This design was run with modified .lib files in place of the original ASAP7 PDK's. Gate delays, capacitances and power were changed (see the excerpt below), so these are not the results of the original ASAP7. The PDK's .lef, .gds and wire RC files are unchanged.

## src/rtl/bcd_to_binary.sv

```systemverilog
// bcd_to_binary: sequential packed-BCD to binary converter.
// One digit is folded into the accumulator per clock (acc*10 + digit),
// most significant digit first, so a request takes DIGITS busy cycles
// followed by a single-cycle done pulse.
// Optional feature macro: BCD_CHECK_EN -- flags operands containing a
// nibble above 9; such a conversion still runs full latency and then
// reports binary=0 with error held high until the next accepted start.
// Without the macro error is constant 0 and nibbles 10-15 are used raw.
module bcd_to_binary #(
    parameter int DIGITS = 4,
    parameter int BIN_W  = 14
) (
    input  logic                  clk,
    input  logic                  reset,
    input  logic                  start,
    input  logic [4*DIGITS-1:0]   bcd,
    output logic [BIN_W-1:0]      binary,
    output logic                  busy,
    output logic                  done,
    output logic                  error
);

    localparam int CNT_W = (DIGITS > 1) ? $clog2(DIGITS) : 1;

    typedef enum logic [0:0] {
        IDLE    = 1'b0,
        CONVERT = 1'b1
    } state_t;

    state_t              state_r;
    logic [4*DIGITS-1:0] shift_r;
    logic [BIN_W-1:0]    acc_r;
    logic [CNT_W-1:0]    cnt_r;
    logic [3:0]          digit_s;
    logic [BIN_W-1:0]    acc_next_s;

`ifdef BCD_CHECK_EN
    logic                bad_r;

    // True when any nibble of the operand is not a valid decimal digit.
    function automatic logic has_bad_digit(input logic [4*DIGITS-1:0] value);
        logic bad;
        bad = 1'b0;
        for (int i = 0; i < DIGITS; i++) begin
            if (value[4*i +: 4] > 4'd9) begin
                bad = 1'b1;
            end else begin
                bad = bad;
            end
        end
        return bad;
    endfunction
`endif

    // Next accumulator value: acc*10 + current top digit, wrapped to BIN_W.
    always_comb begin
        digit_s    = shift_r[4*DIGITS-1 -: 4];
        acc_next_s = (acc_r << 2'd3) + (acc_r << 2'd1) + BIN_W'(digit_s);
    end

    // Control FSM, datapath registers and registered outputs.
    always_ff @(posedge clk) begin
        if (reset) begin
            state_r <= IDLE;
            shift_r <= {(4*DIGITS){1'b0}};
            acc_r   <= {BIN_W{1'b0}};
            cnt_r   <= {CNT_W{1'b0}};
            binary  <= {BIN_W{1'b0}};
            busy    <= 1'b0;
            done    <= 1'b0;
            error   <= 1'b0;
`ifdef BCD_CHECK_EN
            bad_r   <= 1'b0;
`endif
        end else begin
            done <= 1'b0;
`ifndef BCD_CHECK_EN
            error <= 1'b0;
`endif
            case (state_r)
                IDLE: begin
                    if (start) begin
                        shift_r <= bcd;
                        acc_r   <= {BIN_W{1'b0}};
                        cnt_r   <= CNT_W'(DIGITS - 1);
                        busy    <= 1'b1;
                        state_r <= CONVERT;
`ifdef BCD_CHECK_EN
                        bad_r   <= has_bad_digit(bcd);
                        error   <= 1'b0;
`endif
                    end else begin
                        state_r <= IDLE;
                    end
                end
                CONVERT: begin
                    acc_r   <= acc_next_s;
                    shift_r <= shift_r << 3'd4;
                    if (cnt_r == {CNT_W{1'b0}}) begin
                        done    <= 1'b1;
                        busy    <= 1'b0;
                        state_r <= IDLE;
`ifdef BCD_CHECK_EN
                        binary  <= bad_r ? {BIN_W{1'b0}} : acc_next_s;
                        error   <= bad_r;
`else
                        binary  <= acc_next_s;
`endif
                    end else begin
                        cnt_r <= cnt_r - {{(CNT_W-1){1'b0}}, 1'b1};
                    end
                end
                default: begin
                    state_r <= IDLE;
                    busy    <= 1'b0;
                end
            endcase
        end
    end

endmodule

```

## config.mk

```make
export PLATFORM = asap7
export DESIGN_NAME = bcd_to_binary
export DESIGN_NICKNAME = d
export VERILOG_FILES = /design/src/rtl/bcd_to_binary.sv
export SDC_FILE = /design/constraint.sdc
export NUM_CORES = 1
export LEC_CHECK = 0
export BC_NLDM_LIB_FILES = /design/modified/asap7sc7p5t_AO_RVT_FF_nldm_211120.lib /design/modified/asap7sc7p5t_INVBUF_RVT_FF_nldm_220122.lib /design/modified/asap7sc7p5t_OA_RVT_FF_nldm_211120.lib /design/modified/asap7sc7p5t_SIMPLE_RVT_FF_nldm_211120.lib /design/modified/asap7sc7p5t_SEQ_RVT_FF_nldm_220123.lib
export CAP_MARGIN = 40
export CORE_ASPECT_RATIO = 0.5
export CORE_UTILIZATION = 60
export CORNER = BC
export CTS_CLUSTER_DIAMETER = 8
export DETAILED_ROUTE_END_ITERATION = 12
export DONT_BUFFER_PORTS = 1
export PLACE_DENSITY_LB_ADDON = 0.2
export SETUP_SLACK_MARGIN = 20.0
export SLEW_MARGIN = 30
export SYNTH_ARGS = -nofsm -noshare
export SYNTH_HDL_FRONTEND = slang
export SYNTH_SLANG_ARGS = --single-unit
```

## constraint.sdc

```tcl
# times in ps, capacitances in fF
create_clock -name clk -period 640 [get_ports clk]
set_input_delay 0 -clock clk [delete_from_list [all_inputs] [get_ports clk]]
set_output_delay 0 -clock clk [all_outputs]
set_load 2 [all_outputs]
```

## asap7_excerpts/config.mk

```make
# Excerpt of asap7/config.mk
# The design's config.mk overrides what is set with ?=.
export DONT_USE_CELLS          = *x1p*_ASAP7* *xp*_ASAP7*
export DONT_USE_CELLS          += SDF* ICG*
export IO_PLACER_H             ?= M4
export IO_PLACER_V             ?= M5
export PLACE_DENSITY ?= 0.60
export MIN_ROUTING_LAYER       ?= M2
export MIN_CLK_ROUTING_LAYER   ?= M4
export MAX_ROUTING_LAYER       ?= M7
```

## asap7_excerpts/tech.lef

```lef
# Excerpt of asap7/lef/asap7_tech_1x_201209.lef
LAYER M2
  TYPE ROUTING ;
  DIRECTION HORIZONTAL ;
  WIDTH 0.018 ;
  PITCH 0.045 0.036 ;
END M2
LAYER M3
  TYPE ROUTING ;
  DIRECTION VERTICAL ;
  PITCH 0.036 ;
  WIDTH 0.018 ;
END M3
LAYER M4
  TYPE ROUTING ;
  DIRECTION HORIZONTAL ;
  PITCH 0.048 ;
  WIDTH 0.024 ;
END M4
LAYER M5
  TYPE ROUTING ;
  DIRECTION VERTICAL ;
  PITCH 0.048 ;
  WIDTH 0.024 ;
END M5
LAYER M6
  TYPE ROUTING ;
  DIRECTION HORIZONTAL ;
  PITCH 0.064 ;
  WIDTH 0.032 ;
END M6
LAYER M7
  TYPE ROUTING ;
  DIRECTION VERTICAL ;
  PITCH 0.064 ;
  WIDTH 0.032 ;
  TYPE ROUTING ;
  DIRECTION VERTICAL ;
END M7
# Excerpt of asap7/lef/asap7sc7p5t_28_R_1x_220121a.lef
SITE asap7sc7p5t
  CLASS CORE ;
  SIZE 0.054 BY 0.270 ;
END asap7sc7p5t
```

## asap7_excerpts/setRC.tcl

```tcl
# Excerpt of asap7/setRC.tcl
# Resistance in kohm and capacitance in fF, per um of wire. Final timing uses extracted values instead.
set_layer_rc -layer M2 -resistance 4.62311E-02 -capacitance 1.84542E-01
set_layer_rc -layer M3 -resistance 3.63251E-02 -capacitance 1.53955E-01
set_layer_rc -layer M4 -resistance 2.03083E-02 -capacitance 1.89434E-01
set_layer_rc -layer M5 -resistance 1.93005E-02 -capacitance 1.71593E-01
set_layer_rc -layer M6 -resistance 1.18619E-02 -capacitance 1.76146E-01
set_layer_rc -layer M7 -resistance 1.25311E-02 -capacitance 1.47030E-01
set_wire_rc -signal -resistance 3.23151E-02 -capacitance 1.73323E-01
set_wire_rc -clock -resistance 5.13971E-02 -capacitance 1.44549E-01
```

## asap7_excerpts/modified/cells.lib

```liberty
/* Modified .lib (not the original ASAP7 values) */
/* Excerpt of the modified library that the flow read. Cells: for some kinds of gate, the type with
   the most instances after synthesis of the first run. It also covers part of the worst setup path
   after synthesis of the first run. Some of that path's arcs have their delay table, with only the
   index points near the path's slews and loads. Of an arc's conditions, only those that set its
   delay on the path are kept. The other tables are samples, cut to their first index points. Units
   and nominal conditions, the same in each file, are given once. Everything else is left out. */
/* /design/modified/asap7sc7p5t_AO_RVT_FF_nldm_211120.lib (modified) */
library (asap7sc7p5t_AO_RVT_FF_nldm_211120) {
  delay_model : table_lookup;
  capacitive_load_unit (1,ff);
  leakage_power_unit : "1pW";
  time_unit : "1ps";
  voltage_unit : "1V";
  nom_voltage : 0.77;
  lu_table_template (delay_template_7x7_x1) {
    variable_1 : input_net_transition;
    variable_2 : total_output_net_capacitance;
  }
  cell (AO22x2_ASAP7_75t_R) {
    area : 0.1458;
    pin (Y) {
      direction : output;
      function : "(A1 * A2) + (B1 * B2)";
      timing () {
        related_pin : "B2";
        timing_sense : positive_unate;
        timing_type : combinational;
        when : "(!A1 * A2 * B1)";
        cell_fall (delay_template_7x7_x1) {
          index_1 ("5, 10, 20");
          index_2 ("1.44, 2.88, 5.76");
          values ( \
            "13.0947, 14.9001, 17.8762", \
            "14.1629, 15.8525, 18.8451", \
            "16.267, 18.0606, 20.941" \
          );
        }
      }
    }
    pin (A1) {
      direction : input;
      capacitance : 0.629974;
    }
    pin (A2) {
      direction : input;
      capacitance : 0.684687;
    }
    pin (B1) {
      direction : input;
      capacitance : 0.670319;
    }
    pin (B2) {
      direction : input;
      capacitance : 0.713643;
    }
  }
  cell (AOI211x1_ASAP7_75t_R) {
    area : 0.17496;
    leakage_power () {
      value : 113.637;
    }
    pin (Y) {
      direction : output;
      function : "(!A1 * !B * !C) + (!A2 * !B * !C)";
    }
    pin (A1) {
      direction : input;
      capacitance : 1.00735;
    }
    pin (A2) {
      direction : input;
      capacitance : 1.0967;
    }
    pin (B) {
      direction : input;
      capacitance : 1.07258;
    }
    pin (C) {
      direction : input;
      capacitance : 1.16565;
    }
  }
}
/* /design/modified/asap7sc7p5t_INVBUF_RVT_FF_nldm_220122.lib (modified) */
library (asap7sc7p5t_INVBUF_RVT_FF_nldm_211120) {
  lu_table_template (delay_template_7x7_x1) {
    variable_1 : input_net_transition;
    variable_2 : total_output_net_capacitance;
  }
  cell (BUFx2_ASAP7_75t_R) {
    area : 0.0729;
    leakage_power () {
      value : 201.79;
    }
    pin (Y) {
      direction : output;
      function : "A";
      timing () {
        related_pin : "A";
        timing_sense : positive_unate;
        timing_type : combinational;
        cell_rise (delay_template_7x7_x1) {
          index_1 ("5, 10");
          index_2 ("1.44, 2.88");
          values ( \
            "12.833, 15.1458", \
            "14.375, 16.6819" \
          );
        }
      }
    }
    pin (A) {
      direction : input;
      capacitance : 0.513567;
    }
  }
  cell (INVx1_ASAP7_75t_R) {
    area : 0.04374;
    leakage_power () {
      value : 52.1859;
    }
    pin (Y) {
      direction : output;
      function : "!A";
      timing () {
        related_pin : "A";
        timing_sense : negative_unate;
        timing_type : combinational;
        cell_rise (delay_template_7x7_x1) {
          index_1 ("5, 10, 20");
          index_2 ("0.72, 1.44, 2.88");
          values ( \
            "4.83918, 6.67921, 10.2823", \
            "6.21629, 8.24607, 11.8329", \
            "8.16516, 10.8613, 15.1098" \
          );
        }
      }
    }
    pin (A) {
      direction : input;
      capacitance : 0.806785;
    }
  }
}
/* /design/modified/asap7sc7p5t_OA_RVT_FF_nldm_211120.lib (modified) */
library (asap7sc7p5t_OA_RVT_FF_nldm_211120) {
  lu_table_template (delay_template_7x7_x1) {
    variable_1 : input_net_transition;
    variable_2 : total_output_net_capacitance;
  }
  cell (OA211x2_ASAP7_75t_R) {
    area : 0.11664;
    leakage_power () {
      value : 277.971;
    }
    pin (Y) {
      direction : output;
      function : "(A1 * B * C) + (A2 * B * C)";
      timing () {
        related_pin : "A1";
        timing_sense : positive_unate;
        timing_type : combinational;
        cell_rise (delay_template_7x7_x1) {
          index_1 ("5, 10, 20");
          index_2 ("1.44, 2.88, 5.76");
          values ( \
            "15.8744, 18.2397, 22.1462", \
            "17.0385, 19.3253, 23.2507", \
            "19.2799, 21.6223, 25.5328" \
          );
        }
      }
    }
    pin (A1) {
      direction : input;
      capacitance : 0.562813;
    }
    pin (A2) {
      direction : input;
      capacitance : 0.593236;
    }
    pin (B) {
      direction : input;
      capacitance : 0.454498;
    }
    pin (C) {
      direction : input;
      capacitance : 0.465151;
    }
  }
}
/* /design/modified/asap7sc7p5t_SIMPLE_RVT_FF_nldm_211120.lib (modified) */
library (asap7sc7p5t_SIMPLE_RVT_FF_nldm_250407) {
  lu_table_template (delay_template_7x7) {
    variable_1 : input_net_transition;
    variable_2 : total_output_net_capacitance;
  }
  power_lut_template (power_template_7x7) {
    variable_1 : input_transition_time;
    variable_2 : total_output_net_capacitance;
  }
  cell (AND3x1_ASAP7_75t_R) {
    area : 0.08748;
    cell_leakage_power : 152.178;
    leakage_power () {
      value : 152.178;
    }
    pin (Y) {
      direction : output;
      function : "(A * B * C)";
      timing () {
        related_pin : "A";
        timing_sense : positive_unate;
        timing_type : combinational;
        cell_rise (delay_template_7x7) {
          index_1 ("5, 10");
          index_2 ("0.72, 1.44, 2.88");
          values ( \
            "10.5827, 12.3027, 15.2396", \
            "11.4264, 13.1368, 16.0692" \
          );
        }
      }
    }
    pin (A) {
      direction : input;
      capacitance : 0.672922;
    }
    pin (B) {
      direction : input;
      capacitance : 0.63082;
    }
    pin (C) {
      direction : input;
      capacitance : 0.66478;
    }
  }
  cell (FAx1_ASAP7_75t_R) {
    area : 0.20412;
    pin (CON) {
      direction : output;
      function : "(!A * !B) + (!A * !CI) + (!B * !CI)";
      timing () {
        related_pin : "B";
        timing_sense : negative_unate;
        timing_type : combinational;
        when : "(A * !CI)";
        cell_fall (delay_template_7x7) {
          index_1 ("20, 40");
          index_2 ("1.44, 2.88, 5.76");
          values ( \
            "21.5044, 28.0683, 40.8933", \
            "27.0619, 34.5947, 47.6115" \
          );
        }
      }
    }
    pin (SN) {
      direction : output;
      function : "(A * B * !CI) + (A * !B * CI) + (!A * B * CI) + (!A * !B * !CI)";
    }
    pin (A) {
      direction : input;
      capacitance : 1.75722;
    }
    pin (B) {
      direction : input;
      capacitance : 1.9281;
    }
    pin (CI) {
      direction : input;
      capacitance : 1.42011;
    }
  }
  cell (MAJx2_ASAP7_75t_R) {
    area : 0.13122;
    cell_leakage_power : 198.575;
    leakage_power () {
      value : 198.575;
    }
    pin (Y) {
      direction : output;
      function : "(A * B) + (A * C) + (B * C)";
    }
    pin (A) {
      direction : input;
      capacitance : 0.567677;
    }
    pin (B) {
      direction : input;
      capacitance : 1.0756;
    }
    pin (C) {
      direction : input;
      capacitance : 0.926272;
    }
  }
  cell (NAND2x1_ASAP7_75t_R) {
    area : 0.08748;
    cell_leakage_power : 103.692;
    leakage_power () {
      value : 103.692;
    }
    pin (Y) {
      direction : output;
      function : "(!A) + (!B)";
      timing () {
        related_pin : "A";
        timing_sense : negative_unate;
        timing_type : combinational;
        cell_rise (delay_template_7x7) {
          index_1 ("10, 20, 40");
          index_2 ("0.72, 1.44");
          values ( \
            "8.92428, 10.8378", \
            "11.6796, 13.9564", \
            "15.6679, 18.594" \
          );
        }
      }
      internal_power () {
        related_pin : "B";
        rise_power (power_template_7x7) {
          index_1 ("5, 10");
          index_2 ("0.72, 1.44");
          values ( \
            "0.155395, 0.169897", \
            "0.14173, 0.154312" \
          );
        }
      }
    }
    pin (A) {
      direction : input;
      capacitance : 0.895553;
    }
    pin (B) {
      direction : input;
      capacitance : 0.896856;
    }
  }
  cell (NOR2x1_ASAP7_75t_R) {
    area : 0.08748;
    cell_leakage_power : 100.003;
    leakage_power () {
      value : 100.003;
    }
    pin (Y) {
      direction : output;
      function : "(!A * !B)";
      timing () {
        related_pin : "A";
        timing_sense : negative_unate;
        timing_type : combinational;
        cell_rise (delay_template_7x7) {
          index_1 ("5, 10, 20");
          index_2 ("0.72, 1.44, 2.88");
          values ( \
            "5.97205, 7.63477, 10.8868", \
            "7.04476, 8.76055, 12.0289", \
            "8.42676, 10.4725, 14.1041" \
          );
        }
      }
    }
    pin (A) {
      direction : input;
      capacitance : 1.05676;
    }
    pin (B) {
      direction : input;
      capacitance : 1.07106;
    }
  }
  cell (OR2x2_ASAP7_75t_R) {
    area : 0.08748;
    pin (Y) {
      direction : output;
      function : "(A) + (B)";
      timing () {
        related_pin : "B";
        timing_sense : positive_unate;
        timing_type : combinational;
        cell_fall (delay_template_7x7) {
          index_1 ("5, 10");
          index_2 ("1.44, 2.88");
          values ( \
            "12.4933, 14.3777", \
            "13.6411, 15.5288" \
          );
        }
      }
    }
    pin (A) {
      direction : input;
      capacitance : 0.568378;
    }
    pin (B) {
      direction : input;
      capacitance : 0.566322;
    }
  }
  cell (OR3x1_ASAP7_75t_R) {
    area : 0.08748;
    cell_leakage_power : 174.008;
    leakage_power () {
      value : 174.008;
    }
    pin (Y) {
      direction : output;
      function : "(A) + (B) + (C)";
    }
    pin (A) {
      direction : input;
      capacitance : 0.647158;
    }
    pin (B) {
      direction : input;
      capacitance : 0.607055;
    }
    pin (C) {
      direction : input;
      capacitance : 0.639805;
    }
  }
  cell (TIELOx1_ASAP7_75t_R) {
    area : 0.04374;
    cell_leakage_power : 3.21204;
    leakage_power () {
      value : 3.21204;
    }
    pin (L) {
      direction : output;
      function : "0";
    }
  }
  cell (XNOR2x2_ASAP7_75t_R) {
    area : 0.16038;
    cell_leakage_power : 259.333;
    leakage_power () {
      value : 259.333;
    }
    pin (Y) {
      direction : output;
      function : "(A * B) + (!A * !B)";
      timing () {
        related_pin : "A";
        timing_sense : non_unate;
        timing_type : combinational;
        cell_rise (delay_template_7x7) {
          index_1 ("5, 10");
          index_2 ("1.44, 2.88");
          values ( \
            "15.1368, 16.792", \
            "15.9802, 17.6394" \
          );
        }
      }
      internal_power () {
        related_pin : "B";
        rise_power (power_template_7x7) {
          index_1 ("5, 10");
          index_2 ("1.44, 2.88");
          values ( \
            "0.768756, 0.780888", \
            "0.761412, 0.772818" \
          );
        }
      }
    }
    pin (A) {
      direction : input;
      capacitance : 0.909082;
    }
    pin (B) {
      direction : input;
      capacitance : 0.852046;
    }
  }
}
/* /design/modified/asap7sc7p5t_SEQ_RVT_FF_nldm_220123.lib (modified) */
library (asap7sc7p5t_SEQ_RVT_FF_nldm_220123) {
  lu_table_template (delay_template_7x7) {
    variable_1 : input_net_transition;
    variable_2 : total_output_net_capacitance;
  }
  power_lut_template (passive_power_template_7x1) {
    variable_1 : input_transition_time;
  }
  cell (DFFHQNx1_ASAP7_75t_R) {
    area : 0.2916;
    leakage_power () {
      value : 316.466;
    }
    pin (QN) {
      direction : output;
      function : "IQN";
      timing () {
        related_pin : "CLK";
        timing_sense : non_unate;
        timing_type : rising_edge;
        cell_rise (delay_template_7x7) {
          index_1 ("5, 10");
          index_2 ("1.44, 2.88, 5.76");
          values ( \
            "28.1855, 32.325, 39.2536", \
            "29.3507, 33.4949, 40.4391" \
          );
        }
      }
    }
    pin (CLK) {
      direction : input;
      capacitance : 0.401948;
      internal_power () {
        when : "(!D * !QN)";
        fall_power (passive_power_template_7x1) {
          index_1 ("5, 10");
          values ( \
            "0.693441, 0.687844" \
          );
        }
      }
    }
    pin (D) {
      direction : input;
      capacitance : 0.478439;
    }
    ff (IQN,IQNN) {
      clocked_on : "CLK";
      next_state : "!D";
    }
  }
}
```

# results with the modified .lib
-- Use of the excerpt's cells after synthesis of the first run
- cells by type (cell ; count ; area of all instances (um^2)):
    DFFHQNx1 ; 48 ; 13.997
    INVx1 ; 36 ; 1.575
    NAND2x1 ; 27 ; 2.362
    OR3x1 ; 26 ; 2.274
    NOR2x1 ; 24 ; 2.100
    OA211x2 ; 20 ; 2.333
    XNOR2x2 ; 18 ; 2.887
    AND3x1 ; 16 ; 1.400
    BUFx2 ; 16 ; 1.166
    AOI211x1 ; 13 ; 2.274
    OR2x2 ; 8 ; 0.700
    MAJx2 ; 6 ; 0.787
    FAx1 ; 3 ; 0.612
    AO22x2 ; 1 ; 0.146
    TIELOx1 ; 1 ; 0.044
    types not in the excerpt (24) ; 96 ; 11.139
    total ; 359 ; 45.796

-- Cell delays on the worst setup path before layout of the first run
OpenSTA, ideal clock, no wires.
- path kind: register to register
- launch clock arrival: 0.0 ps
- arcs (cell ; timing arc ; transitions ; input transition (ps) ; fanout ; load (fF) ; arc delay (ps)):
    DFFHQNx1 ; CLK->QN ; rise->rise ; 0.0 ; 4 ; 4.00 ; 33.8
    FAx1 ; B->CON ; rise->fall ; 24.4 ; 3 ; 2.47 ; 27.6
    FAx1 ; CON->SN ; fall->rise ; 37.9 ; 2 ; 2.22 ; 26.8
    FAx1 ; CI->CON ; rise->fall ; 55.6 ; 4 ; 3.25 ; 39.0
    MAJx2 ; B->Y ; fall->fall ; 52.8 ; 1 ; 0.57 ; 34.1
    OR2x2 ; B->Y ; fall->fall ; 8.3 ; 2 ; 1.61 ; 13.5
    AO22x2 ; B2->Y ; fall->fall ; 6.5 ; 4 ; 3.25 ; 15.6
    AO21x1 ; A2->Y ; fall->fall ; 9.2 ; 4 ; 3.53 ; 16.0
    NAND2x1 ; A->Y ; fall->rise ; 14.7 ; 1 ; 0.57 ; 9.8
    AO221x1 ; A1->Y ; rise->rise ; 10.1 ; 1 ; 0.48 ; 14.7
- arrival: 230.8 ps
- data required time: 628.6 ps
- setup slack: 397.8 ps

# results with the modified .lib
==> out/results.txt, run 1 <==
CTS clk-pin slew, worst paths: 18 ps
Residual DRC: 0
Gr ovfl total: 0
Max clock buf depth: 2
Fraction of layout cells with a size suffix above 1: 37.7%
Worst Hold Class: input pin to flip-flop
Fraction of the mapped netlist area in simple logic gates: 23.4%
Total power draw: 0.000220 W
Leak: 66.4 nW
Core footprint: 73.1 um^2
First-pass GRT wire length: 1410 um
Critical Path, Cell by Cell: BUFx16f > INVx1 > AND3x1 > NAND2x1 > INVx2 > AND4x1 > AO221x1
Slew Viols, Final: 0
Syn_area_per_cell: 0.128 um^2
Starting density of the core: 62.6%
Setup TNS: 0 ps
CP Data Required Time: 677 ps
Reg-to-reg endpoint: binary[10]
Pre-antenna DRT Iters: 4
Arrival time worst endpoint: 327 ps
CTS Root Cell: BUFx4
Via/cell ratio: 7.53
Max Fclk: 3440 MHz
Number of CTS-inserted buffers: 5
Fin worst setup slack: 349 ps
WP buf/inv: 3
Final GP Congestion: 0.546
Synth Instances: 359
Critical Path Sink: binary[10]
Antenna diodes: 0
Non-filler cells in the finished layout: 442
Worst-Margin Slew: 151 ps
Post-synthesis adder-cell area fraction: 3.06%
Final hold violation count: 0
Clock Sinks: 48
Clock Latency Late Sink: 43 ps
Register-to-register setup slack: 349 ps
Worst slack, placed: 360 ps
P_sw: 0.0000666 W
Slowest stage delay, CP: 68 ps
Syn. warnings: 1
Hold path start: reset
Post-synth net total: 381
# rows: 22
Final Cycle Share: 45.4%
Chip width: 14.4 um
Largest net degree at the start of global routing: 38
Total GRT Usage: 9.08%
WL/cell: 1.91 um
CTS H-Tree Depth: 2
Synth-to-layout area growth: 9.26%
Total of max-cap violations: 0
Layout filler cell count: 341
Unrepaired setup endpoints after global routing: no
Final nets: 419
Fin Clk Skew: 3.35 ps
Drt total wl: 844 um
Worst path slowest cell: INVx1
Period minus WS final: 291 ps
PD cells: 4400 nW/um^2
Worst setup SP type: flip-flop
Die Y: 8.18 um
RR Startpoint: state_r
Port Buffer Count: 0
Final ANT Viol Nets: 0
Synth unique cells: 39
CP delay by family, top: buffers and inverters
P_int: 0.000154 W
Sw Share: 30.2%
Full die area: 117 um^2
R2R depth: 7
Initial DRC count: 50
Clock power frac: 23.6%
Largest family of logic cells by synthesized area: compound AO/OA/AOI/OAI gates
Complex-gate fraction of the synthesized area: 24.8%
Logic gate share of total power: 20.5%
Clock tree from TritonCTS: built
Reg power frac: 55.9%
Worst Setup SP: state_r
Final HPWL DP: 569 um
Xor and xnor area share after synthesis: 9.17%
Worst path depth: 7
Register area share after synthesis: 30.6%
Vias in the first global route: 3,103
VDD IR-drop max: 2.30 mV
Total number of vias: 3,327
Outcome: finished clean
Crit path capture type: flip-flop
Critical path class: flip-flop to flip-flop
Yosys reg bits: 48
Dpl cells: 377
Io pins: 36
Worst Path Max Fanout: 27
Relative slew slack: 52.9%
Synth Cell Area: 45.8 um^2
Final setup viols: 0
==> per-layer routing <==
layer  vias up  global-route usage [%]  wire length (um)
M5           0                    1.79                15
M1        1293                       -                 -
M2        1821                    19.6               320
M7           -                       0                 0
M6           0                       0                 0
M3         191                    19.1               422
M4          22                    3.40                86
==> synthesized netlist by cell type (all sizes together) <==
| cell | number | area [um^2] |
|---|---|---|
| OR3 | 26 | 2.27 |
| OA21 | 13 | 1.33 |
| MAJ | 6 | 0.787 |
| AO21 | 12 | 1.06 |
| TIELO | 1 | 0.0437 |
| AOI211 | 13 | 2.27 |
| AND2 | 7 | 0.671 |
| AOI21 | 10 | 1.17 |
| DFFHQN | 48 | 14.0 |
| OR4 | 2 | 0.204 |
| OAI22 | 6 | 0.875 |
| AO32 | 2 | 0.233 |
| AND3 | 16 | 1.40 |
| XOR2 | 7 | 1.14 |
| NOR2 | 25 | 2.25 |
| XNOR2 | 19 | 3.06 |
| AO22 | 3 | 0.408 |
| BUF | 27 | 2.39 |
| OR2 | 8 | 0.700 |
| AND4 | 7 | 0.714 |
| OA211 | 20 | 2.33 |
| FA | 3 | 0.612 |
| OAI21 | 6 | 0.700 |
| INV | 38 | 1.69 |
| AO221 | 5 | 0.744 |
| OA31 | 1 | 0.219 |
| NAND2 | 27 | 2.36 |
| NAND3 | 1 | 0.160 |
==> area by class of cell <==
class,count,area (um^2),area share (%)
clock inverters,2,0.131,0.262
flip-flops and latches,48,14.0,28.0
tie cells,1,0.0437,0.0874
multi-input cells,245,27.7,55.3
clock buffers,6,0.744,1.49
well taps,44,1.28,2.56
inverters,38,1.69,3.38
repair buffers,58,4.48,8.95
==> worst min-delay path by stage <==
| stage | end | slack, ps | cells past startpoint |
|---|---|---|---|
| floorplan | shift_r[0] | 9 | 1 |
| global placement | acc_r[9] | -2 | 1 |
| detailed placement | acc_r[9] | -3 | 1 |
| CTS | shift_r[4] | 1 | 2 |
| global route | shift_r[4] | 2 | 2 |
| finish | shift_r[4] | 3 | 2 |
==> per-stage QoR <==
step	utilization, %	instance area (um^2)	hold slack, ps
2_1_floorplan	-	45.8	9.28
3_5_place_dp	61.5	45.0	-2.59
5_1_grt	68.4	50.0	1.72
4_1_cts	68.4	50.0	1.33
6_report	68.4	50.0	2.63
3_3_place_gp	61.1	44.7	-2.02
==> registers in the layout, summed over array words and instances (netlist names) <==
signal,flops
shift_r,16
busy,1
acc_r,13
binary,14
done,1
state_r,1
cnt_r,2
==> kinds of logic (layout without fill, tap and decap cells) <==
family / count (synthesis) / count (layout)
adders and majority gates: 9 / 9
xor gates and xnor gates: 26 / 26
other: 1 / 1
buffers and inverters: 65 / 104
and+or+nand+nor: 119 / 119
AOI/OAI and AO/OA: 91 / 91
DFF: 48 / 48
==> timing repair <==
item / CTS / global route
endpoints found under the hold margin: 33 / 0
hold buffers: 57 / 0
gates resized for setup: 0 / 0
setup buffers: 0 / 0
==> power groups by stage <==
stage / combinational (W) / sequential, W / clock [W]
5_1_grt: 0.0000474 / 0.000123 / 0.0000553
6_report: 0.0000452 / 0.000123 / 0.0000520
2_1_floorplan: 0.0000386 / 0.000123 / 0
3_5_place_dp: 0.0000348 / 0.000127 / 0
3_3_place_gp: 0.0000323 / 0.000128 / 0
4_1_cts: 0.0000449 / 0.000123 / 0.0000523
==> cell usage in the layout (no fill, tap or decap), types with 2 or more instances in the layout <==
| cell | synthesis | routed |
|---|---|---|
| OAI21x1 | 6 | 6 |
| AOI211x1 | 13 | 13 |
| DFFHQNx1 | 48 | 48 |
| AO21x1 | 11 | 11 |
| AO221x1 | 4 | 4 |
| BUFx2 | 16 | 57 |
| AO32x1 | 2 | 2 |
| FAx1 | 3 | 3 |
| INVx2 | 2 | 2 |
| AND3x1 | 16 | 16 |
| MAJx2 | 6 | 6 |
| INVx1 | 36 | 37 |
| OA21x2 | 13 | 13 |
| OR3x1 | 26 | 26 |
| AND2x2 | 6 | 6 |
| AO22x1 | 2 | 2 |
| XOR2x2 | 6 | 6 |
| XNOR2x2 | 18 | 18 |
| OR2x2 | 8 | 8 |
| NAND2x1 | 27 | 27 |
| OR4x1 | 2 | 2 |
| AOI21x1 | 10 | 10 |
| OAI22x1 | 6 | 6 |
| BUFx4 | 0 | 5 |
| NOR2x1 | 24 | 24 |
| AND4x1 | 7 | 7 |
| OA211x2 | 20 | 20 |
Note: power is estimated with default switching activity, not from simulation.
==> run 2, diff against run 1 <==
--- a/config.mk
+++ b/config.mk
@@ -5,10 +5,11 @@
 export SDC_FILE = /design/constraint.sdc
 export NUM_CORES = 1
 export LEC_CHECK = 0
+export ABC_AREA = 1
 export BC_NLDM_LIB_FILES = /design/modified/asap7sc7p5t_AO_RVT_FF_nldm_211120.lib /design/modified/asap7sc7p5t_INVBUF_RVT_FF_nldm_220122.lib /design/modified/asap7sc7p5t_OA_RVT_FF_nldm_211120.lib /design/modified/asap7sc7p5t_SIMPLE_RVT_FF_nldm_211120.lib /design/modified/asap7sc7p5t_SEQ_RVT_FF_nldm_220123.lib
 export CAP_MARGIN = 40
 export CORE_ASPECT_RATIO = 0.5
-export CORE_UTILIZATION = 60
+export CORE_UTILIZATION = 57
 export CORNER = BC
 export CTS_CLUSTER_DIAMETER = 8
 export DETAILED_ROUTE_END_ITERATION = 12
==> constraint.sdc (replaced) <==
# times in ps, capacitances in fF
create_clock -name clk -period 251 [get_ports clk]
set_input_delay 0 -clock clk [delete_from_list [all_inputs] [get_ports clk]]
set_output_delay 0 -clock clk [all_outputs]
set_load 2 [all_outputs]
# results with the modified .lib
==> out/results.txt, run 2 <==
Outcome: finished clean
Starting density of the core: 58.1% (-4.5 points)
Register area share after synthesis: 33.7% (+3.1 points)
CTS clk-pin slew, worst paths: 18 ps (about the same)
Total number of vias: 2,785 (-16%)
Synth-to-layout area growth: 15.6%
Xor and xnor area share after synthesis: 11.0% (+1.8 points)
Clock Latency Late Sink: 42 ps (about the same)
Die Y: 8.04 um (-1.7%)
Minimum hold slack: 2.73 ps (+0.100 ps)
Post-synth net total: 345 (-9.4%)
PD cells: 10,800 nW/um^2 (+140%)
VDD IR-drop max: 4.45 mV (+94%)
Via/cell ratio: 6.37 (-15%)
Largest register FFs: 16 (unchanged)
Final nets: 414 (-1.2%)
Final Cycle Share: 84.3% (+39 points)
Number of CTS-inserted buffers: 5 (unchanged)
Max Fclk: 4730 MHz (+37%)
CTS Root Cell: BUFx4
Clock Sinks: 48 (unchanged)
Io pins: 36 (unchanged)
Top_reg_cell synth: DFFHQNx1
Arrival time worst endpoint: 248 ps (-79 ps)
Fraction of layout cells with a size suffix above 1: 43.5% (+5.8 points)
Gr ovfl total: 0 (unchanged)
Commonest non-fill, non-tap cell in the layout: BUFx2
Largest cells by area after synthesis: DFFHQNx1 (34%), AND2x2 (9.0%), XOR2x2 (7.3%), AO22x1 (6.6%), INVx1 (4.9%)
Worst-Margin Slew: 79.1 ps (-71.6 ps)
Fraction of the mapped netlist area in simple logic gates: 20.2% (-3.2 points)
Clock tree from TritonCTS: built
WL/cell: 1.68 um (-12%)
Slew Viols, Final: 0 (unchanged)
Layout filler cell count: 368 (+7.9%)
Pre-antenna DRT Iters: 3 (-1)
Worst setup SP type: flip-flop
Total of max-cap violations: 0 (unchanged)
Crit path capture type: flip-flop
Count leader, synth: DFFHQNx1
CTS H-Tree Depth: 2 (unchanged)
Final ANT Viol Nets: 0 (unchanged)
Fin Clk Skew: 2.18 ps (-1.17 ps)
Full die area: 113 um^2 (-3.6%)
Most flops, register: shift_r
Period minus WS final: 212 ps (-79.0 ps)
Yosys reg bits: 48 (unchanged)
Drt total wl: 735 um (-13%)
Relative slew slack: 75.3% (+22 points)
Final hold violation count: 0 (unchanged)
Core footprint: 71.5 um^2 (-2.2%)
Max clock buf depth: 2 (unchanged)
Chip width: 14.1 um (-1.9%)
FFs w/ async S/R, synth: 0% (unchanged)
# rows: 22 (unchanged)
M2 Wirelength: 300 um (-6.3%)
First-pass GRT wire length: 1230 um (-12%)
Residual DRC: 0 (unchanged)
Synth Instances: 323 (-10%)
Worst Hold Class: input pin to flip-flop
Final setup viols: 0 (unchanged)
Routed wl M4: 56 um (-35%)
Area leader, netlist: DFFHQNx1
Complex-gate fraction of the synthesized area: 24.8% (+0.064 points)
WL M3: 360 um (-15%)
Antenna diodes: 0 (unchanged)
Synth Cell Area: 41.6 um^2 (-9.2%)
CP Data Required Time: 288 ps (-389 ps)
Final HPWL DP: 500 um (-12%)
Leak: 65.2 nW (-1.8%)
Unrepaired setup endpoints after global routing: no
Initial DRC count: 33 (-34%)
Commonest cells after routing, fill and taps aside: BUFx2 (68), INVx1 (48), DFFHQNx1 (47)
Critical path class: flip-flop to flip-flop
Post-synthesis adder-cell area fraction: 1.47% (-1.6 points)
Syn. warnings: 1 (unchanged)
Post-CTS sizing: 0 (unchanged)
Largest family of logic cells by synthesized area: compound AO/OA/AOI/OAI gates
Largest net degree at the start of global routing: 28 (-26%)
Largest registers: shift_r x16, binary x14, acc_r x13
Port Buffer Count: 0 (unchanged)
Setup TNS: 0 ps (unchanged)
Top post-synthesis cells by count: DFFHQNx1 (48), INVx1 (47), AND2x2 (43)
Synth unique cells: 32 (-18%)
Share of the synthesized area in the top cell type: 33.7% (+3.1 points)
Total GRT Usage: 8.50% (-0.58 points)
Worst Path Max Fanout: 4 (-85%)
Syn_area_per_cell: 0.129 um^2 (+0.88%)
Final GP Congestion: 0.521 (-4.7%)
Vias in the first global route: 2,733 (-12%)
run 2: path summary, 6_finish.rpt:
kind,slack [ps],to,cells past startpoint,from
max,39,acc_r[11],12,acc_r[6]
min,3,shift_r[12],5,bcd[12]
max reg2reg,39,acc_r[11],12,acc_r[6]
min reg2reg,27,binary[9],1,binary[9]
run 2: area by class of cell:
| type | instances | area, um^2 | area share, % |
|---|---|---|---|
| clock buffers | 6 | 0.744 | 1.55 |
| clock inverters | 2 | 0.131 | 0.273 |
| inverters | 49 | 2.19 | 4.55 |
| multi-input cells | 210 | 23.9 | 49.8 |
| flip-flops and latches | 48 | 14.0 | 29.1 |
| well taps | 44 | 1.28 | 2.67 |
| tie cells | 1 | 0.0437 | 0.0910 |
| repair buffers | 77 | 5.74 | 12.0 |
run 2: cells by family (layout without fill, tap and decap cells):
group	after synthesis	after routing
simple gates	91	91
compound gates	88	88
buf+inv	64	134
flops	48	48
xor+xnor	28	28
fa+ha+maj	3	3
other cells	1	1
run 2: power by group:
| group | switching, W | internal, W | leakage, nW |
|---|---|---|---|
| clock network | 0.0000837 | 0.0000489 | 1.54 |
| logic | 0.0000505 | 0.0000379 | 47.1 |
| registers | 0.0000103 | 0.000287 | 16.6 |
| total | 0.000145 | 0.000374 | 65.2 |
run 2: metrics by stage:
stage          cell area (um^2)  cells  total power [W]  setup WS (ps)  utilization [%]
6_report                   48.1    437         0.000518           39.4             67.2
5_1_grt                    48.1    437         0.000532           26.7             67.2
2_1_floorplan              41.6    323         0.000369           16.9                -
4_1_cts                    48.0    436         0.000519           22.6             67.1
3_3_place_gp               42.0    358         0.000373           21.1             58.7
3_5_place_dp               42.0    358         0.000374           16.2             58.7
run 2: what timing repair did:
action	in CTS	in global routing
endpoints found under the setup margin	5	1
setup buffers	2	1
hold buffers	68	0
hold endpoints to repair	48	0
pin swaps	1	1
run 2: critical path: stages, from the launching register on:
cell	delay (ps)
DFFHQNx1	39
INVx1	11
NAND2x1	13
INVx1	9
FAx1	43
INVx1	21
AND2x2	14
NAND2x1	7
OAI21x1	10
AND2x2	12
OAI21x1	6
AOI21x1	7
BUFx2	13
run 2: layer usage:
layer  global-route usage [%]  share of wire (%)  vias to the layer above
M2                       18.6                 41                     1510
M1                          -                  -                     1153
M4                       3.33                7.6                       23
M5                       2.16                2.3                        0
M7                          0                  0                        -
M6                          0                  0                        0
M3                       17.3                 49                       99
==> run 3, diff against run 2 <==
--- a/config.mk
+++ b/config.mk
@@ -9,7 +9,7 @@
 export BC_NLDM_LIB_FILES = /design/modified/asap7sc7p5t_AO_RVT_FF_nldm_211120.lib /design/modified/asap7sc7p5t_INVBUF_RVT_FF_nldm_220122.lib /design/modified/asap7sc7p5t_OA_RVT_FF_nldm_211120.lib /design/modified/asap7sc7p5t_SIMPLE_RVT_FF_nldm_211120.lib /design/modified/asap7sc7p5t_SEQ_RVT_FF_nldm_220123.lib
 export CAP_MARGIN = 40
 export CORE_ASPECT_RATIO = 0.5
-export CORE_UTILIZATION = 57
+export CORE_UTILIZATION = 60
 export CORNER = BC
 export CTS_CLUSTER_DIAMETER = 8
 export DETAILED_ROUTE_END_ITERATION = 12
==> constraint.sdc (replaced) <==
# times in ps, capacitances in fF
create_clock -name clk -period 210 [get_ports clk]
set_input_delay 0 -clock clk [delete_from_list [all_inputs] [get_ports clk]]
set_output_delay 0 -clock clk [all_outputs]
set_load 2 [all_outputs]
# results with the modified .lib
==> out/results.txt, run 3 (synthesis results as in run 2) <==
Outcome: finished clean
WL/cell: 1.75 um (+4.2%)
Slew Viols, Final: 0 (unchanged)
Placed inst area: 42.6 um^2 (+1.5%)
CTS clk-pin slew, worst paths: 17 ps (about the same)
Minimum hold slack: 2.06 ps (-0.671 ps)
Via/cell ratio: 6.60 (+3.5%)
Final Cycle Share: 92.8% (+8.5 points)
Largest registers: shift_r x16, binary x14, acc_r x13
Residual DRC: 0 (unchanged)
Final HPWL DP: 517 um (+3.4%)
Most flops, register: shift_r
Final hold violation count: 0 (unchanged)
Final instance area: 49.0 um^2 (+2.0%)
Fin Clk Skew: 2.45 ps (+0.268 ps)
Fraction of layout cells with a size suffix above 1: 44.8% (+1.3 points)
CTS H-Tree Depth: 2 (unchanged)
Largest net degree at the start of global routing: 28 (unchanged)
Clock Sinks: 48 (unchanged)
CTS Root Cell: BUFx4
Vias in the first global route: 2,793 (+2.2%)
Critical path class: flip-flop to flip-flop
Finished Core Util: 73.8% (+6.6 points)
Worst Hold Class: input pin to flip-flop
Total of max-cap violations: 0 (unchanged)
Fin worst setup slack: 15.2 ps (-24.3 ps)
Clock Latency Late Sink: 42 ps (about the same)
M2 Wirelength: 302 um (+0.67%)
Routed wl M4: 74 um (+32%)
Chip width: 13.8 um (-2.2%)
Worst-Margin Slew: 69.9 ps (-9.18 ps)
Pre-antenna DRT Iters: 4 (+1)
Commonest non-fill, non-tap cell in the layout: BUFx2
Post-CTS sizing: 0 (unchanged)
Clock tree from TritonCTS: built
Core footprint: 66.4 um^2 (-7.1%)
Io pins: 36 (unchanged)
Worst Path Max Fanout: 3 (-1)
Max clock buf depth: 2 (unchanged)
Unrepaired setup endpoints after global routing: yes
Arrival time worst endpoint: 231 ps (-17 ps)
Worst setup SP type: flip-flop
Leak: 69.0 nW (+5.8%)
# rows: 21 (-4.5%)
Max Fclk: 5130 MHz (+8.6%)
Relative slew slack: 78.1% (+2.9 points)
Largest register FFs: 16 (unchanged)
WL M3: 380 um (+5.6%)
Starting density of the core: 62.6% (+4.5 points)
Final setup viols: 0 (unchanged)
Layout filler cell count: 329 (-11%)
PD cells: 13,100 nW/um^2 (+21%)
Worst slack, placed: -17.8 ps (-34.0 ps)
Gr ovfl total: 0 (unchanged)
Crit path capture type: flip-flop
Full die area: 109 um^2 (-4.0%)
CP Data Required Time: 246 ps (-42 ps)
Die Y: 7.89 um (-1.9%)
Total GRT Usage: 9.37% (+0.87 points)
Final GP Congestion: 0.509 (-2.4%)
Initial DRC count: 48 (+45%)
Period minus WS final: 195 ps (-16.7 ps)
Antenna diodes: 0 (unchanged)
Synth-to-layout area growth: 18.0%
Port Buffer Count: 0 (unchanged)
Number of CTS-inserted buffers: 5 (unchanged)
Commonest cells after routing, fill and taps aside: BUFx2 (66), INVx1 (48), DFFHQNx1 (47)
Total number of vias: 2,929 (+5.2%)
Drt total wl: 778 um (+5.9%)
Final nets: 423 (+2.2%)
Final ANT Viol Nets: 0 (unchanged)
VDD IR-drop max: 5.70 mV (+28%)
First-pass GRT wire length: 1290 um (+4.4%)
-- run 3: changes by cell type in the layout (fill, tap and decap cells not counted) --
cell / delta
BUFx24: +1
BUFx2: -2
INVx4: -1
BUFx3: +12
BUFx12: -1
-- run 3: power breakdown --
part / internal (W) / switching (W) / leakage [nW]
Combinational: 0.0000474 / 0.0000643 / 50.3
Sequential: 0.000343 / 0.00000996 / 16.6
Clock: 0.0000792 / 0.0000974 / 2.07
Total: 0.000470 / 0.000172 / 69.0
-- run 3: repair_timing --
item	CTS	global route
pin swaps	7	2
endpoints found under the setup margin	21	13
hold endpoints to repair	48	0
setup buffers	5	2
hold buffers	65	0
-- run 3: final cells by class --
class | instances | area (um^2) | area share [%]
tap | 42 | 1.22 | 2.50
multi-input combinational | 210 | 23.9 | 48.8
sequential | 48 | 14.0 | 28.6
clock inverter | 1 | 0.0437 | 0.0892
tie | 1 | 0.0437 | 0.0892
inverter | 49 | 2.19 | 4.46
clock buffer | 7 | 1.02 | 2.08
timing repair buffer | 86 | 6.58 | 13.4
-- run 3: metrics by stage --
| step | TNS [ps] | cells | total power (W) |
|---|---|---|---|
| after floorplan | -183 | 323 | 0.000441 |
| after global placement | -54.7 | 364 | 0.000447 |
| after detailed placement | -123 | 364 | 0.000449 |
| after CTS | 0 | 442 | 0.000640 |
| after global routing | 0 | 444 | 0.000657 |
| final | 0 | 444 | 0.000642 |
-- run 3: path summary, 6_finish.rpt --
path / startpoint / endpoint / slack [ps] / cells past startpoint
worst max-delay path: acc_r[6] / binary[13] / 15 / 11
worst min-delay path: bcd[0] / shift_r[0] / 2 / 5
worst max register to register: acc_r[6] / binary[13] / 15 / 11
worst min register to register: binary[9] / binary[9] / 27 / 1
-- run 3: worst max-delay path: stages, from the launching register on --
cell and delay (ps):
DFFHQNx1 31, INVx1 9, NAND2x1 12, INVx1 10, FAx1 44, BUFx3 21, OAI22x1 13, NOR2x1 11
AOI21x1 12, AOI21x1 7, XOR2x1 13, OAI21x1 6
-- run 3: routing by layer --
layer / part of all wire (%) / track usage (%)
M3: 49 / 19.4
M6: 0 / 0
M7: 0 / 0
M4: 9.5 / 3.37
M2: 39 / 20.5
M5: 2.7 / 2.23
